`src/rtl/key_event_decoder.sv`:
```
// key_event_decoder: converts a debounced key level into single-cycle press, release, short, long and repeat events.
// Auto-repeat is built only when KEY_AUTO_REPEAT_EN is defined; otherwise repeat_pulse is tied low.
module key_event_decoder #(
  parameter int LONG_CNT   = 100_000_000,
  parameter int REPEAT_CNT = 20_000_000,
  parameter int CNT_W      = 27
) (
  input  logic clk,
  input  logic rst_n,
  input  logic key_in,
  output logic key_level,
  output logic press_pulse,
  output logic release_pulse,
  output logic short_pulse,
  output logic long_pulse,
  output logic repeat_pulse,
  output logic busy
);

  typedef enum logic [1:0] {
    IDLE      = 2'd0,
    PRESSED   = 2'd1,
    LONG_HELD = 2'd2
  } state_t;

  localparam int CNT_MAX = (LONG_CNT > REPEAT_CNT) ? LONG_CNT : REPEAT_CNT;
  localparam logic [CNT_W-1:0] CNT_ONE   = CNT_W'(1);
  localparam logic [CNT_W-1:0] LONG_LAST = CNT_W'(LONG_CNT - 1);

  if (LONG_CNT < 2 || REPEAT_CNT < 2 || (CNT_MAX - 1) >= (1 << CNT_W)) begin : g_bad_params
    $error("key_event_decoder: illegal LONG_CNT/REPEAT_CNT/CNT_W combination");
  end

  state_t           state_q, state_d;
  logic             key_q;
  logic [CNT_W-1:0] hold_cnt_q, hold_cnt_d;
  logic             press_q, press_d;
  logic             release_q, release_d;
  logic             short_q, short_d;
  logic             long_q, long_d;
  logic             busy_q;
  logic             rise, fall;
  logic             repeat_d;
`ifdef KEY_AUTO_REPEAT_EN
  localparam logic [CNT_W-1:0] RPT_LAST = CNT_W'(REPEAT_CNT - 1);
  logic [CNT_W-1:0] rpt_cnt_q, rpt_cnt_d;
  logic             repeat_q;
`endif

  // Next-state and event decode; a release always wins over a same-cycle long or repeat.
  always_comb begin
    rise       = key_in & ~key_q;
    fall       = ~key_in & key_q;
    state_d    = state_q;
    hold_cnt_d = hold_cnt_q;
    press_d    = 1'b0;
    release_d  = 1'b0;
    short_d    = 1'b0;
    long_d     = 1'b0;
    repeat_d   = 1'b0;
`ifdef KEY_AUTO_REPEAT_EN
    rpt_cnt_d  = rpt_cnt_q;
`endif
    case (state_q)
      IDLE: begin
        if (rise) begin
          press_d    = 1'b1;
          hold_cnt_d = '0;
          state_d    = PRESSED;
        end else begin
          state_d = IDLE;
        end
      end
      PRESSED: begin
        if (fall) begin
          release_d = 1'b1;
          short_d   = 1'b1;
          state_d   = IDLE;
        end else if (hold_cnt_q == LONG_LAST) begin
          long_d  = 1'b1;
          state_d = LONG_HELD;
`ifdef KEY_AUTO_REPEAT_EN
          rpt_cnt_d = '0;
`endif
        end else begin
          hold_cnt_d = hold_cnt_q + CNT_ONE;
        end
      end
      LONG_HELD: begin
        if (fall) begin
          release_d = 1'b1;
          state_d   = IDLE;
        end else begin
`ifdef KEY_AUTO_REPEAT_EN
          if (rpt_cnt_q == RPT_LAST) begin
            repeat_d  = 1'b1;
            rpt_cnt_d = '0;
          end else begin
            rpt_cnt_d = rpt_cnt_q + CNT_ONE;
          end
`else
          state_d = LONG_HELD;
`endif
        end
      end
      default: begin
        state_d = IDLE;
      end
    endcase
  end

  // State, counter and registered event outputs.
  always_ff @(posedge clk) begin
    if (!rst_n) begin
      state_q    <= IDLE;
      key_q      <= 1'b0;
      hold_cnt_q <= '0;
      press_q    <= 1'b0;
      release_q  <= 1'b0;
      short_q    <= 1'b0;
      long_q     <= 1'b0;
      busy_q     <= 1'b0;
    end else begin
      state_q    <= state_d;
      key_q      <= key_in;
      hold_cnt_q <= hold_cnt_d;
      press_q    <= press_d;
      release_q  <= release_d;
      short_q    <= short_d;
      long_q     <= long_d;
      busy_q     <= (state_d != IDLE);
    end
  end

`ifdef KEY_AUTO_REPEAT_EN
  // Repeat interval counter, cleared explicitly on entry to LONG_HELD and at each repeat.
  always_ff @(posedge clk) begin
    if (!rst_n) begin
      rpt_cnt_q <= '0;
      repeat_q  <= 1'b0;
    end else begin
      rpt_cnt_q <= rpt_cnt_d;
      repeat_q  <= repeat_d;
    end
  end

  assign repeat_pulse = repeat_q;
`else
  assign repeat_pulse = 1'b0;
`endif

  assign key_level     = key_q;
  assign press_pulse   = press_q;
  assign release_pulse = release_q;
  assign short_pulse   = short_q;
  assign long_pulse    = long_q;
  assign busy          = busy_q;

endmodule

```
`config.mk`:
```
export PLATFORM = ihp-sg13g2
export DESIGN_NAME = key_event_decoder
export DESIGN_NICKNAME = d
export VERILOG_FILES = /design/src/rtl/key_event_decoder.sv
export SDC_FILE = /design/constraint.sdc
export NUM_CORES = 1
export LEC_CHECK = 0
export BUFFER_PORTS_ARGS = -buffer_cell sg13g2_buf_2
export CELL_PAD_IN_SITES_DETAIL_PLACEMENT = 0
export CELL_PAD_IN_SITES_GLOBAL_PLACEMENT = 1
export CORE_MARGIN = 17
export CORE_UTILIZATION = 45
export CTS_CLUSTER_DIAMETER = 100
export DETAILED_ROUTE_END_ITERATION = 8
export PLACE_DENSITY_LB_ADDON = 0.15
export SLEW_MARGIN = 20
export SYNTH_ARGS = -nofsm -noshare
export SYNTH_HDL_FRONTEND = slang
export SYNTH_SLANG_ARGS = --single-unit
export TNS_END_PERCENT = 20
```
`constraint.sdc`:
```
create_clock -name clk -period 2 [get_ports clk]
set_input_delay 0.6 -clock clk [delete_from_list [all_inputs] [get_ports clk]]
set_output_delay 0.6 -clock clk [all_outputs]
set_load 0.1 [all_outputs]
```
==> impl_metrics.env, run 1 <==
export IMPL_fmax_mhz=571
export IMPL_layout_drive_gt1_share=0.0560
export IMPL_final_setup_viol_count=0
export IMPL_synth_cell_area_sq_um=4100
export IMPL_grt_max_degree=9
export IMPL_post_route_drc_count=0
export IMPL_yosys_warnings=1
export IMPL_wl_metal2_um=4260
export IMPL_power_density_nw_per_um2=302
export IMPL_post_drt_wl_per_cell_um=22.9
export IMPL_cts_buffers=9
export IMPL_ys_flop_type="dfrbpq_1"
export IMPL_clkPwrFrac=0.248
export IMPL_cts_resized=0
export IMPL_stdcell_count=339
export IMPL_clockBufferDepth=2
export IMPL_globalRouteTotalUtil=0.0705
export IMPL_p_int_mw=1.15
export IMPL_cp_endpoint="hold_cnt_q[26]"
export IMPL_cts_tree="built"
export IMPL_htree_num_levels=3
export IMPL_gr_total_overflow=0
export IMPL_dp_cells=325
export IMPL_yosysUniqueCellTypes=27
export IMPL_worstPathRequired_ns=2.12
export IMPL_r2r_slack_ns=0.25
export IMPL_cp_max_fo=7
export IMPL_routed_wl_um=7780
export IMPL_grt_pass1_vias=2142
export IMPL_path_clk_slew_ns=0.04
export IMPL_rsz0062_at_grt="false"
export IMPL_multi_input_area_sq_um=2170
export IMPL_crit_chain="nand4_1 -> or2_1 -> nor4_2 -> buf_1 -> buf_1 -> nor4_1 -> mux2_1"
export IMPL_cts_sinks=35
export IMPL_ys_seq_area_frac=0.419
export IMPL_vdd_ir_drop_max_uv=2290
export IMPL_final_hold_violation_count=0
export IMPL_insertedDiodeCount=0
export IMPL_ant_nets=0
export IMPL_p_leak_nw=257
export IMPL_dp_slack_ns=0.282
export IMPL_slew_headroom=0.816
export IMPL_period_share=0.875
export IMPL_fin_tns_setup_ns=0
export IMPL_die_w_um=129
export IMPL_finalCriticalPeriod_ns=1.75
export IMPL_netlist_instances=271
export IMPL_hold_ws_ns=0.335
export IMPL_antenna_found_initial=0
export IMPL_worstSetupPathType="reg2reg"
export IMPL_gp_congestion=0.439
export IMPL_switching_power_mw=0.257
export IMPL_avgViaCountPerCell=6.19
export IMPL_p_comb_frac=0.072
export IMPL_cts_setup_buffers=0
export IMPL_drt_iter0_drc=129
export IMPL_end_kind="register"
export IMPL_seqPwrFrac=0.680
export IMPL_avgSynthCellArea_sq_um=15.1
export IMPL_die_area_sq_um=16700
export IMPL_min_path_type="reg2reg"
export IMPL_drv_fanout=0
export IMPL_grt_pass1_wl_um=12900
export IMPL_status="finished clean"
export IMPL_tap_cell_count=0
export IMPL_swShare=0.183
export IMPL_r2r_end="hold_cnt_q[26]"
export IMPL_startpoint_type="register"
export IMPL_cpMostUsedCell="buf_1"
export IMPL_layout_nets=339
export IMPL_fin_ws_ns=0.249
export IMPL_synthToLayoutAreaGrowth_pct=13.6
export IMPL_ys_ff_latch=35
export IMPL_ioPinCount=10
export IMPL_cap_viol_max_count=0
export IMPL_rr_worst_depth=7
export IMPL_slowest_delay_ns=0.32
export IMPL_fin_skew_ns=0.00680
export IMPL_first_pass_iters=4
export IMPL_fill_cells=524
export IMPL_root_buffer="buf_4"
export IMPL_core_sq_um=8620
export IMPL_startpoint="hold_cnt_q[1]"
export IMPL_wl_metal4_um=165
export IMPL_cp_arrival_ns=1.87
export IMPL_start_util=0.475
export IMPL_die_y_um=129
export IMPL_final_seq_area_sq_um=1710
export IMPL_wl_metal3_um=3360
export IMPL_port_buffers=8
export IMPL_report_final_slew_viol_count=0
export IMPL_worst_slew_pin_slew_ns=0.463
export IMPL_r2r_start="hold_cnt_q[1]"
export IMPL_cts_hold_buf=0
export IMPL_hpwl_um=5800
export IMPL_crit_slowest_cell="nor4_2"
export IMPL_num_vias=2098
export IMPL_clock_latency_ns=0.23
export IMPL_rows=24
==> through the flow <==
step | cell area (sq um) | power [mW] | utilization
3_3_place_gp | 4490 | 1.07 | 0.521
6_report | 4650 | 1.41 | 0.540
2_1_floorplan | 4340 | 1.04 | -
3_5_place_dp | 4490 | 1.07 | 0.521
4_1_cts | 4650 | 1.42 | 0.540
5_1_grt | 4650 | 1.46 | 0.540
==> cell type report <==
type	instances	share of cell area
Sequential cell	35	0.369
Tie cell	36	0.0562
Inverter	7	0.00819
Multi-Input combinational cell	206	0.466
Clock inverter	5	0.00585
Clock buffer	9	0.0281
Timing Repair Buffer	41	0.0671
==> layout by cell type, fill, tap and decap left out, drive strengths merged, types with 7 or more instances in the layout <==
| master | netlist | final |
|---|---|---|
| or3 | 9 | 9 |
| tiehi | 1 | 35 |
| a221oi | 10 | 10 |
| and4 | 7 | 7 |
| nand3 | 8 | 8 |
| inv | 7 | 12 |
| and2 | 18 | 18 |
| nor2 | 25 | 25 |
| nand4 | 17 | 17 |
| nor3 | 10 | 10 |
| mux2 | 12 | 12 |
| nand2 | 23 | 23 |
| nor4 | 20 | 20 |
| buf | 21 | 50 |
| o21ai | 8 | 8 |
| dfrbpq | 35 | 35 |
| nand2b | 8 | 8 |
| nor2b | 10 | 10 |
==> power groups by stage <==
stage	combinational, mW	sequential [mW]	clock (mW)
floorplan	0.0569	0.981	0
global placement	0.0992	0.968	0
detailed placement	0.0996	0.968	0
CTS	0.100	0.956	0.362
global route	0.112	0.956	0.396
finish	0.101	0.957	0.348
==> worst max-delay path: cells and delay by family, from the launching register on <==
| family | cells | cell delay (ns) |
|---|---|---|
| muxes | 1 | 0.13 |
| and+or+nand+nor | 4 | 0.91 |
| DFF | 1 | 0.21 |
| buffers and inverters | 2 | 0.38 |
==> registers in the layout, indices dropped and copies added (netlist names) <==
signal and cells:
hold_cnt_q 27, short_pulse 1, busy 1, long_pulse 1
press_pulse 1, state_q 2, key_level 1, release_pulse 1
==> layer usage <==
layer,part of all wire,track usage,vias up
Metal4,0.021,0,0
Metal1,-,-,1111
Metal2,0.55,0.180,939
Metal3,0.43,0.110,48
Metal5,0,0,-
==> synthesized netlist by cell type, drive strengths merged (6+ instances only) <==
cell,number,share of area
or4,6,0.021
inv,7,0.0093
and3,6,0.019
and2,18,0.040
nand3,8,0.018
mux2,12,0.053
nor4,20,0.056
buf,21,0.039
or3,9,0.028
nor3,10,0.022
nor2b,10,0.022
nand2,23,0.041
and4,7,0.025
dfrbpq,35,0.42
o21ai,8,0.018
nor2,25,0.044
a221oi,10,0.035
nand2b,8,0.018
nand4,17,0.045
==> cells by family (layout without fill, tap and decap cells) <==
group	Yosys count	in the layout	synth area share
simple gates	173	173	0.416
flops	35	35	0.419
buf+inv	28	62	0.0483
compound gates	21	21	0.0598
mux	12	12	0.0532
other cells	2	36	0.00354
==> worst min path at each step <==
| stage | start | end | slack, ns | cells past startpoint |
|---|---|---|---|---|
| after global routing | hold_cnt_q[0] | hold_cnt_q[0] | 0.35 | 2 |
| final | hold_cnt_q[18] | hold_cnt_q[18] | 0.34 | 2 |
| after floorplan | hold_cnt_q[18] | hold_cnt_q[18] | 0.29 | 2 |
| after CTS | hold_cnt_q[18] | hold_cnt_q[18] | 0.33 | 2 |
| after detailed placement | hold_cnt_q[18] | hold_cnt_q[18] | 0.32 | 2 |
| after global placement | hold_cnt_q[18] | hold_cnt_q[18] | 0.31 | 2 |
No activity file was read; power rests on OpenSTA's default activity.
==> run 2, diff against run 1 <==
- BUFFER_PORTS_ARGS: -buffer_cell sg13g2_buf_2 -> -buffer_cell sg13g2_buf_4
==> impl_metrics.env, run 2 (synthesis results as in run 1) <==
export IMPL_slowest_delay_ns=0.36
export IMPL_gp_congestion=0.438
export IMPL_hpwl_um=5600
export IMPL_clockBufferDepth=2
export IMPL_crit_slowest_cell="nor4_2"
export IMPL_num_vias=2091
export IMPL_cap_viol_max_count=0
export IMPL_die_area_sq_um=16700
export IMPL_cts_buffers=9
export IMPL_final_cell_mix="dfrbpq_1, tiehi, buf_1"
export IMPL_r2r_end="hold_cnt_q[24]"
export IMPL_end_kind="register"
export IMPL_power_density_nw_per_um2=301
export IMPL_final_seq_area_sq_um=1710
export IMPL_synthToLayoutAreaGrowth_pct=14.4
export IMPL_layout_drive_gt1_share=0.0653
export IMPL_root_buffer="buf_4"
export IMPL_start_util=0.475
export IMPL_report_final_slew_viol_count=0
export IMPL_htree_num_levels=3
export IMPL_clock_latency_ns=0.23
export IMPL_slew_headroom=0.818
export IMPL_port_buffers=8
export IMPL_status="finished clean"
export IMPL_first_pass_iters=4
export IMPL_largest_register="hold_cnt_q"
export IMPL_ant_nets=0
export IMPL_cp_endpoint="hold_cnt_q[24]"
export IMPL_die_w_um=129
export IMPL_grt_max_degree=9
export IMPL_rr_worst_depth=6
export IMPL_grt_pass1_vias=2154
export IMPL_post_route_drc_count=0
export IMPL_top_regs="hold_cnt_q x27, state_q x2"
export IMPL_rows=24
export IMPL_final_hold_violation_count=0
export IMPL_grt_pass1_wl_um=12200
export IMPL_post_drt_wl_per_cell_um=22.0
export IMPL_cts_tree="built"
export IMPL_vdd_ir_drop_max_uv=2010
export IMPL_ioPinCount=10
export IMPL_crit_chain="nand4_1 -> or2_1 -> nor4_2 -> buf_1 -> nor4_1 -> or4_1"
export IMPL_drt_iter0_drc=102
export IMPL_cts_resized=0
export IMPL_insertedDiodeCount=0
export IMPL_fin_tns_setup_ns=0
export IMPL_dp_slack_ns=0.197
export IMPL_core_sq_um=8620
export IMPL_die_y_um=129
export IMPL_cp_arrival_ns=1.81
export IMPL_min_path_cells=2
export IMPL_tap_cell_count=0
export IMPL_drv_fanout=0
export IMPL_period_share=0.849
export IMPL_final_core_util=0.544
export IMPL_layout_nets=337
export IMPL_fin_skew_ns=0.00688
export IMPL_r2r_start="hold_cnt_q[1]"
export IMPL_fmax_mhz=589
export IMPL_cts_sinks=35
export IMPL_path_clk_slew_ns=0.05
export IMPL_startpoint_type="register"
export IMPL_final_area_sq_um=4690
export IMPL_r2r_slack_ns=0.30
export IMPL_placed_area_sq_um=4530
export IMPL_routed_wl_um=7430
export IMPL_finalCriticalPeriod_ns=1.70
export IMPL_largest_reg_flops=27
export IMPL_antenna_found_initial=0
export IMPL_startpoint="hold_cnt_q[1]"
export IMPL_cts_setup_buffers=0
export IMPL_worst_slew_pin_slew_ns=0.457
export IMPL_globalRouteTotalUtil=0.0662
export IMPL_cp_max_fo=8
export IMPL_fill_cells=509
export IMPL_multi_input_area_sq_um=2170
export IMPL_cts_hold_buf=0
export IMPL_worstSetupPathType="reg2reg"
export IMPL_final_setup_viol_count=0
export IMPL_p_leak_nw=260
export IMPL_min_path_type="reg2reg"
export IMPL_worstPathRequired_ns=2.11
export IMPL_rsz0062_at_grt="false"
export IMPL_fin_ws_ns=0.301
export IMPL_gr_total_overflow=0
export IMPL_avgViaCountPerCell=6.20
-- run 2: changes by cell type in the layout (fill, tap and decap cells not counted) --
cell,previous run,this run
buf_1,33,28
buf_4,9,17
buf_2,8,3
-- run 2: metal layers --
metal	track usage	wire, um	part of all wire	up-vias
Metal1	-	-	-	1108
Metal2	0.159	3940	0.53	955
Metal3	0.111	3370	0.45	28
Metal4	0	114	0.015	0
Metal5	0	0	0	-
-- run 2: power by group --
group,switching [mW],internal [mW],total [mW]
Sequential,0.00288,0.953,0.956
Clock,0.180,0.172,0.352
Combinational,0.0757,0.0250,0.101
-- run 2: worst min-delay path by stage --
stage | slack (ns) | to | startpoint
floorplan | 0.29 | hold_cnt_q[18] | hold_cnt_q[18]
global placement | 0.31 | hold_cnt_q[22] | hold_cnt_q[22]
detailed placement | 0.31 | hold_cnt_q[22] | hold_cnt_q[22]
CTS | 0.33 | hold_cnt_q[22] | hold_cnt_q[22]
global route | 0.34 | hold_cnt_q[22] | hold_cnt_q[22]
finish | 0.32 | hold_cnt_q[0] | hold_cnt_q[0]
-- run 2: area by class of cell --
| cell class | count | area share |
|---|---|---|
| Clock buffer | 9 | 0.0279 |
| Inverter | 7 | 0.00813 |
| Multi-Input combinational cell | 206 | 0.463 |
| Clock inverter | 5 | 0.00581 |
| Sequential cell | 35 | 0.366 |
| Tie cell | 36 | 0.0557 |
| Timing Repair Buffer | 39 | 0.0739 |
-- run 2: worst max-delay path, delay by kind of cell, from the launching register on --
family	cells	cell delay (ns)
buffers and inverters	1	0.23
AND/OR/NAND/NOR	5	1.16
flip-flops	1	0.21
-- run 2: through the flow --
| stage | power, mW | instances | hold slack (ns) |
|---|---|---|---|
| finish | 1.41 | 337 | 0.323 |
| global placement | 1.07 | 323 | 0.308 |
| global route | 1.46 | 337 | 0.335 |
| detailed placement | 1.07 | 323 | 0.311 |
| floorplan | 1.04 | 305 | 0.289 |
| CTS | 1.42 | 337 | 0.328 |
